## src/rtl/temp_avg_pkg.sv

```systemverilog
// Shared types and helpers for the multi-channel temperature averager.
package temp_avg_pkg;

  typedef enum logic [1:0] {
    IDLE  = 2'd0,
    RUN   = 2'd1,
    PAUSE = 2'd2
  } state_e;

  localparam int unsigned DATA_W_DEF   = 8;
  localparam int unsigned WIN_LOG2_DEF = 6;
  localparam int unsigned ACC_W_DEF    = DATA_W_DEF + WIN_LOG2_DEF;

  // Accumulator width: WIN samples of DATA_W bits each can never overflow it.
  function automatic int unsigned acc_width(input int unsigned data_w, input int unsigned win_log2);
    return data_w + win_log2;
  endfunction

  function automatic int unsigned ch_lsb(input int unsigned ch, input int unsigned data_w);
    return ch * data_w;
  endfunction

endpackage

```

## src/rtl/temp_avg_chan.sv

```systemverilog
// One channel: window accumulator, averaging shift, optional min/max trackers.
// Min/max tracking is built only when TEMP_AVG_MINMAX_EN is defined.
module temp_avg_chan
  import temp_avg_pkg::*;
#(
  parameter int unsigned DATA_W   = 8,
  parameter int unsigned WIN_LOG2 = 6
) (
  input  logic              clk,
  input  logic              rst,
  input  logic              clr_i,
  input  logic              tick_i,
  input  logic              first_i,
  input  logic              close_i,
  input  logic [DATA_W-1:0] sample_i,
  output logic [DATA_W-1:0] avg_o,
  output logic [DATA_W-1:0] min_o,
  output logic [DATA_W-1:0] max_o
);

  localparam int unsigned ACC_W = acc_width(DATA_W, WIN_LOG2);

  logic [ACC_W-1:0]  acc_q, acc_d, sum_s;
  logic [DATA_W-1:0] avg_q, avg_d;

  // The closing sample is folded in before the shift.
  assign sum_s = acc_q + ACC_W'(sample_i);

  // Accumulator and average next-state
  always_comb begin
    acc_d = acc_q;
    avg_d = avg_q;
    if (clr_i) begin
      acc_d = '0;
    end else if (tick_i && close_i) begin
      acc_d = '0;
      avg_d = sum_s[ACC_W-1:WIN_LOG2];
    end else if (tick_i) begin
      acc_d = sum_s;
    end else begin
      acc_d = acc_q;
    end
  end

  // Accumulator and average registers
  always_ff @(posedge clk or negedge rst) begin
    if (!rst) begin
      acc_q <= '0;
      avg_q <= '0;
    end else begin
      acc_q <= acc_d;
      avg_q <= avg_d;
    end
  end

  assign avg_o = avg_q;

`ifdef TEMP_AVG_MINMAX_EN
  logic [DATA_W-1:0] min_q, min_d, max_q, max_d;
  logic [DATA_W-1:0] min_out_q, min_out_d, max_out_q, max_out_d;
  logic [DATA_W-1:0] run_min_s, run_max_s;

  // First sample of a window seeds both trackers.
  assign run_min_s = (first_i || (sample_i < min_q)) ? sample_i : min_q;
  assign run_max_s = (first_i || (sample_i > max_q)) ? sample_i : max_q;

  // Tracker and latched min/max next-state
  always_comb begin
    min_d     = min_q;
    max_d     = max_q;
    min_out_d = min_out_q;
    max_out_d = max_out_q;
    if (clr_i) begin
      min_d = '0;
      max_d = '0;
    end else if (tick_i && close_i) begin
      min_d     = '0;
      max_d     = '0;
      min_out_d = run_min_s;
      max_out_d = run_max_s;
    end else if (tick_i) begin
      min_d = run_min_s;
      max_d = run_max_s;
    end else begin
      min_d = min_q;
      max_d = max_q;
    end
  end

  // Tracker and latched min/max registers
  always_ff @(posedge clk or negedge rst) begin
    if (!rst) begin
      min_q     <= '0;
      max_q     <= '0;
      min_out_q <= '0;
      max_out_q <= '0;
    end else begin
      min_q     <= min_d;
      max_q     <= max_d;
      min_out_q <= min_out_d;
      max_out_q <= max_out_d;
    end
  end

  assign min_o = min_out_q;
  assign max_o = max_out_q;
`else
  logic unused_first_s;
  assign unused_first_s = first_i;
  assign min_o = '0;
  assign max_o = '0;
`endif

endmodule

```

## src/rtl/temp_avg_multi.sv

```systemverilog
// Multi-channel windowed temperature averager: FSM, prescaler, sample counter.
// Optional per-channel min/max tracking under TEMP_AVG_MINMAX_EN.
module temp_avg_multi
  import temp_avg_pkg::*;
#(
  parameter int unsigned DATA_W   = 8,
  parameter int unsigned N_CH     = 4,
  parameter int unsigned TICK_DIV = 50000000,
  parameter int unsigned WIN_LOG2 = 6
) (
  input  logic                   clk,
  input  logic                   rst,
  input  logic                   en,
  input  logic                   clr,
  input  logic [N_CH*DATA_W-1:0] sample_in,
  output logic [N_CH*DATA_W-1:0] avg_out,
  output logic                   avg_valid,
  output logic                   tick_p,
  output logic                   win_p,
  output logic [N_CH*DATA_W-1:0] min_out,
  output logic [N_CH*DATA_W-1:0] max_out
);

  localparam int unsigned PW = (TICK_DIV > 1) ? $clog2(TICK_DIV) : 1;
  localparam logic [PW-1:0] PRESC_LAST = PW'(TICK_DIV - 1);

  state_e              state_q;
  logic [PW-1:0]       presc_q;
  logic [WIN_LOG2-1:0] cnt_q;
  logic                tick_p_q, win_p_q, avg_valid_q;
  logic                close_s, first_s;

  assign close_s = tick_p_q && (cnt_q == {WIN_LOG2{1'b1}});
  assign first_s = (cnt_q == {WIN_LOG2{1'b0}});

  // Control FSM with prescaler, sample counter and pulse outputs
  always_ff @(posedge clk or negedge rst) begin
    if (!rst) begin
      state_q     <= IDLE;
      presc_q     <= '0;
      cnt_q       <= '0;
      tick_p_q    <= 1'b0;
      win_p_q     <= 1'b0;
      avg_valid_q <= 1'b0;
    end else if (clr) begin
      state_q     <= IDLE;
      presc_q     <= '0;
      cnt_q       <= '0;
      tick_p_q    <= 1'b0;
      win_p_q     <= 1'b0;
      avg_valid_q <= 1'b0;
    end else begin
      win_p_q     <= close_s;
      avg_valid_q <= close_s;
      tick_p_q    <= 1'b0;
      // A pending tick is consumed even on the edge that enters PAUSE.
      if (tick_p_q) begin
        cnt_q <= close_s ? {WIN_LOG2{1'b0}} : cnt_q + WIN_LOG2'(1);
      end else begin
        cnt_q <= cnt_q;
      end
      case (state_q)
        IDLE: begin
          presc_q <= '0;
          if (en) state_q <= RUN;
          else    state_q <= IDLE;
        end
        RUN: begin
          if (!en) begin
            state_q <= PAUSE;
          end else if (presc_q == PRESC_LAST) begin
            presc_q  <= '0;
            tick_p_q <= 1'b1;
          end else begin
            presc_q <= presc_q + PW'(1);
          end
        end
        PAUSE: begin
          if (en) state_q <= RUN;
          else    state_q <= PAUSE;
        end
        default: begin
          state_q <= IDLE;
          presc_q <= '0;
        end
      endcase
    end
  end

  assign tick_p    = tick_p_q;
  assign win_p     = win_p_q;
  assign avg_valid = avg_valid_q;

  for (genvar k = 0; k < N_CH; k++) begin : g_ch
    temp_avg_chan #(
      .DATA_W  (DATA_W),
      .WIN_LOG2(WIN_LOG2)
    ) u_chan (
      .clk     (clk),
      .rst     (rst),
      .clr_i   (clr),
      .tick_i  (tick_p_q),
      .first_i (first_s),
      .close_i (close_s),
      .sample_i(sample_in[ch_lsb(k, DATA_W) +: DATA_W]),
      .avg_o   (avg_out[ch_lsb(k, DATA_W) +: DATA_W]),
      .min_o   (min_out[ch_lsb(k, DATA_W) +: DATA_W]),
      .max_o   (max_out[ch_lsb(k, DATA_W) +: DATA_W])
    );
  end

endmodule

```

## config.mk

```make
export PLATFORM = asap7
export DESIGN_NAME = temp_avg_multi
export DESIGN_NICKNAME = d
export VERILOG_FILES = /design/src/rtl/temp_avg_pkg.sv /design/src/rtl/temp_avg_chan.sv /design/src/rtl/temp_avg_multi.sv
export SDC_FILE = /design/constraint.sdc
export NUM_CORES = 1
export LEC_CHECK = 0
export BUFFER_PORTS_ARGS = -buffer_cell BUFx2_ASAP7_75t_R
export CAP_MARGIN = 10
export CORE_MARGIN = 1.5
export CORE_UTILIZATION = 59
export CORNER = TC
export CTS_CLUSTER_DIAMETER = 40
export DETAILED_ROUTE_END_ITERATION = 7
export PLACE_DENSITY = 0.83
export SETUP_SLACK_MARGIN = 5.0
export SLEW_MARGIN = 20
export SYNTH_ARGS = -nofsm -noshare
export SYNTH_HDL_FRONTEND = slang
export SYNTH_SLANG_ARGS = --single-unit
```

## constraint.sdc

```tcl
# times in ps, capacitances in fF
create_clock -name clk -period 430 [get_ports clk]
set_input_delay 86 -clock clk [delete_from_list [all_inputs] [get_ports clk]]
set_output_delay 86 -clock clk [all_outputs]
set_load 3 [all_outputs]
```

==> impl_metrics.xml <==
<?xml version="1.0" encoding="UTF-8"?>
<metrics>
  <group name="detailed_routing">
    <metric name="final_antenna_net_count" unit="">0</metric>
    <metric name="routed-via-count" unit="">8814</metric>
    <metric name="finalWirelength" unit="mm">2.33</metric>
    <metric name="detail_route.iter0.violations" unit="">218</metric>
    <metric name="post-route-drc-count" unit="">0</metric>
    <metric name="m3RoutedLength" unit="mm">1.13</metric>
    <metric name="m4_length" unit="um">257</metric>
    <metric name="firstDrtPassIters" unit="">4</metric>
    <metric name="avgViaCountPerCell" unit="">7.15</metric>
    <metric name="routedLengthm2" unit="um">853</metric>
    <metric name="average_wire_per_cell_in_the_routed_design" unit="um">1.89</metric>
  </group>
  <group name="cells_and_area">
    <metric name="antennaDiodeCount" unit="">0</metric>
    <metric name="finish.net_count" unit="">1155</metric>
    <metric name="finish.cell_count_without_fillers" unit="">1233</metric>
    <metric name="syn2layout_area_growth" unit="%">12.5</metric>
    <metric name="layout.cells.most_common_list" unit="">124 x DFFASRHQNx1, 124 x TIEHIx1, 121 x INVx1, 72 x BUFx2, 64 x TIELOx1</metric>
    <metric name="drive_gt1_share" unit="%">29.8</metric>
  </group>
  <group name="global_route">
    <metric name="grt_start_max_net_pins" unit="">54</metric>
    <metric name="globalRoutem3Util" unit="%">18.1</metric>
    <metric name="grt_util_all_layers" unit="%">9.30</metric>
    <metric name="grt_use_m2" unit="%">21.3</metric>
    <metric name="vias_in_the_first_global_route" unit="">8049</metric>
    <metric name="most_used_routing_layer" unit="">M2</metric>
    <metric name="globalRoute.totalOverflow" unit="">0</metric>
    <metric name="grt.m4_usage" unit="%">3.26</metric>
    <metric name="grt_pass1_wl" unit="mm">3.78</metric>
  </group>
  <group name="placed_design">
    <metric name="detailed_place_hpwl" unit="mm">1.74</metric>
    <metric name="port_buffers" unit="">70</metric>
    <metric name="dpl_worst_slack" unit="ps">24.8</metric>
    <metric name="gpl.final_weighted_congestion" unit="">0.562</metric>
    <metric name="place.detailed.instances" unit="">1202</metric>
  </group>
  <group name="sta">
    <metric name="timing_worst_slew_pin_value" unit="ps">187</metric>
    <metric name="rsz0062_at_grt" unit="">no</metric>
    <metric name="timing_max_transition_violations_final" unit="">0</metric>
    <metric name="achievable-frequency" unit="MHz">2590</metric>
    <metric name="slew_headroom" unit="%">41.5</metric>
    <metric name="report.final.hold_viol_count" unit="">0</metric>
    <metric name="finalSetupViolCount" unit="">0</metric>
    <metric name="finalSetupTns" unit="ps">0</metric>
    <metric name="final.setup_skew" unit="ps">5.15</metric>
    <metric name="period_needed" unit="ps">386</metric>
    <metric name="final.setup.worst_slack" unit="ps">44.2</metric>
    <metric name="final_min_period_over_clock_period" unit="%">89.7</metric>
  </group>
  <group name="power_and_ir_drop">
    <metric name="power.combinational.fraction" unit="%">22.4</metric>
    <metric name="pwr-share-seq" unit="%">29.8</metric>
    <metric name="proportion_of_total_power_due_to_net_switching" unit="%">31.5</metric>
    <metric name="cellPowerDensity" unit="mW/mm^2">5800</metric>
    <metric name="leakage" unit="nW">102</metric>
    <metric name="pwr-share-clk" unit="%">47.8</metric>
    <metric name="power.internal" unit="W">0.000556</metric>
    <metric name="power_switching" unit="W">0.000256</metric>
    <metric name="peakVddDrop" unit="uV">2260</metric>
  </group>
  <group name="critical_path">
    <metric name="timing.critical_path.required" unit="ps">505</metric>
    <metric name="crit_path_max_incr_delay" unit="ps">70</metric>
    <metric name="worst_r2r_startpoint" unit="">cnt_q[0]$_DFFE_PN0P_</metric>
    <metric name="setup.worst_path.end_class" unit="">flip-flop</metric>
    <metric name="cp.arrival" unit="ps">461</metric>
    <metric name="cp-startpoint" unit="">cnt_q[0]$_DFFE_PN0P_</metric>
    <metric name="rr_worst_depth" unit="">8</metric>
    <metric name="path_max_fanout" unit="">36</metric>
    <metric name="rr_endpoint" unit="">g_ch[2].u_chan.acc_q[5]$_DFFE_PN0P_</metric>
    <metric name="critPathCapture" unit="">g_ch[2].u_chan.acc_q[5]$_DFFE_PN0P_</metric>
    <metric name="critical_path_class" unit="">reg -&gt; reg</metric>
    <metric name="start_kind" unit="">flip-flop</metric>
    <metric name="slowest_stage" unit="">DFFASRHQNx1</metric>
    <metric name="rrSetupSlack" unit="ps">44</metric>
    <metric name="critical_path.most_common_cell" unit="">OR3x1</metric>
    <metric name="timing.critical_path.cells" unit="">OR3x1 &gt; OR3x1 &gt; OR3x2 &gt; AND3x1 &gt; BUFx6f &gt; OA211x2 &gt; AO21x1 &gt; OR3x1</metric>
  </group>
  <group name="clock_network">
    <metric name="clk_path_buf_depth" unit="">2</metric>
    <metric name="clkSinkCount" unit="">124</metric>
    <metric name="post-cts-setup-buffers" unit="">0</metric>
    <metric name="path_clk_slew" unit="ps">14</metric>
    <metric name="cts_tree" unit="">built</metric>
    <metric name="clkLatencyLatePin" unit="ps">84</metric>
    <metric name="quantity_of_gates_resized_following_cts" unit="">0</metric>
    <metric name="htree_num_levels" unit="">4</metric>
    <metric name="root_buffer_cell" unit="">BUFx4</metric>
    <metric name="holdBufCountCts" unit="">0</metric>
    <metric name="tritoncts_buffers" unit="">17</metric>
  </group>
  <group name="floorplanning">
    <metric name="die_height" unit="um">17.5</metric>
    <metric name="dieArea" unit="um^2">307</metric>
    <metric name="coreArea" unit="um^2">207</metric>
    <metric name="fp-row-count" unit="">53</metric>
    <metric name="fp.dieW" unit="um">17.5</metric>
    <metric name="pin_count" unit="">135</metric>
    <metric name="initial_utilization" unit="%">60.1</metric>
  </group>
  <group name="synth">
    <metric name="synth-seq-area-share" unit="%">37.8</metric>
    <metric name="yosys_register_bits" unit="">124</metric>
    <metric name="syn_avg_cell_area" unit="um^2">0.134</metric>
    <metric name="yosysTopAreaCell" unit="">DFFASRHQNx1</metric>
    <metric name="synth_top_cell_area_share" unit="%">37.8</metric>
    <metric name="post_synth_main_area_contributors" unit="">DFFASRHQNx1 38%, BUFx2 5.3%, XNOR2x2 5.3%</metric>
    <metric name="asyncSetResetFlopFracSynth" unit="%">100</metric>
    <metric name="dominantRegCellSynth" unit="">DFFASRHQNx1</metric>
    <metric name="synth.yosys.warnings" unit="">1</metric>
    <metric name="netlist_area" unit="um^2">124</metric>
    <metric name="netlist-cell-type-count" unit="">44</metric>
    <metric name="netlist_instances" unit="">927</metric>
  </group>
  <group name="hold_path">
    <metric name="worst_hold_path_type" unit="">in -&gt; reg</metric>
    <metric name="worstHoldStart" unit="">en</metric>
  </group>
  <group name="run_status">
    <metric name="outcome" unit="">completed</metric>
  </group>
  <group name="run">
    <metric name="max-cap-violations" unit="">0</metric>
  </group>
</metrics>
sequential cells by signal, summed over array words and instances (netlist names):
register,count
avg_valid,1
cnt_q,6
g_ch.u_chan.acc_q,56
g_ch.u_chan.avg_o,32
presc_q,26
state_q,2
tick_p,1
cell type report:
class | instances | area (um^2)
inverter | 122 | 5.38
fill | 1122 | 67.2
clock inverter | 2 | 0.160
tie | 188 | 8.22
timing repair buffer | 85 | 6.66
clock buffer | 29 | 5.34
multi-input combinational | 577 | 64.0
sequential | 124 | 47.0
tap | 106 | 3.09
power groups by stage:
stage          clock [W]  sequential, W  combinational (W)
3_5_place_dp           0       0.000247           0.000181
6_report        0.000388       0.000242           0.000182
4_1_cts         0.000391       0.000242           0.000181
5_1_grt         0.000403       0.000243           0.000192
2_1_floorplan          0       0.000245           0.000159
3_3_place_gp           0       0.000246           0.000179
synthesized netlist by cell type (15+ instances only):
cell         count
DFFASRHQNx1    124
INVx1          121
BUFx2           91
AO21x1          63
AND2x2          60
AND3x1          53
OAI21x1         43
NAND2x1         42
XNOR2x2         41
OR3x1           37
OR2x2           28
OA211x2         21
OA21x2          20
AOI21x1         19
MAJx2           16
AND4x1          15
critical path: cells and delay by family, from the launching register on:
kind | cells | cell delay (ps)
buf+inv | 1 | 33
simple gates | 5 | 196
flops | 1 | 70
compound gates | 2 | 72
per-layer routing:
metal,share of wire (%),vias up
M5,4.0,0
M1,-,3280
M7,0,-
M6,0,0
M4,11,102
M3,48,608
M2,37,4824
logic make-up after synthesis:
logic type / after synthesis / share of synthesized area, %
buffers and inverters: 224 / 10.6
xor gates and xnor gates: 54 / 6.96
DFF: 124 / 37.8
and+or+nand+nor: 274 / 20.0
adders and majority gates: 20 / 2.34
AOI/OAI and AO/OA: 229 / 22.2
other: 2 / 0.0703
worst min-delay path by stage:
stage	to	slack [ps]	cells past startpoint
3_5_place_dp	g_ch[0].u_chan.acc_q[1]$_DFFE_PN0P_	57	1
5_1_grt	tick_p$_DFF_PN0_	21	2
4_1_cts	tick_p$_DFF_PN0_	22	2
6_report	tick_p$_DFF_PN0_	25	2
3_3_place_gp	g_ch[1].u_chan.acc_q[1]$_DFFE_PN0P_	57	1
2_1_floorplan	g_ch[1].u_chan.acc_q[1]$_DFFE_PN0P_	55	1
through the flow:
| stage | instance area (um^2) | utilization (%) | total power [W] | hold slack, ps |
|---|---|---|---|---|
| after floorplan | 133 | - | 0.000404 | 55.4 |
| after global placement | 134 | 64.9 | 0.000425 | 57.0 |
| after detailed placement | 134 | 64.9 | 0.000427 | 57.1 |
| after CTS | 140 | 67.6 | 0.000814 | 22.1 |
| after global routing | 140 | 67.6 | 0.000837 | 21.0 |
| final | 140 | 67.6 | 0.000812 | 24.7 |
Note: power is estimated with default switching activity, not from simulation.
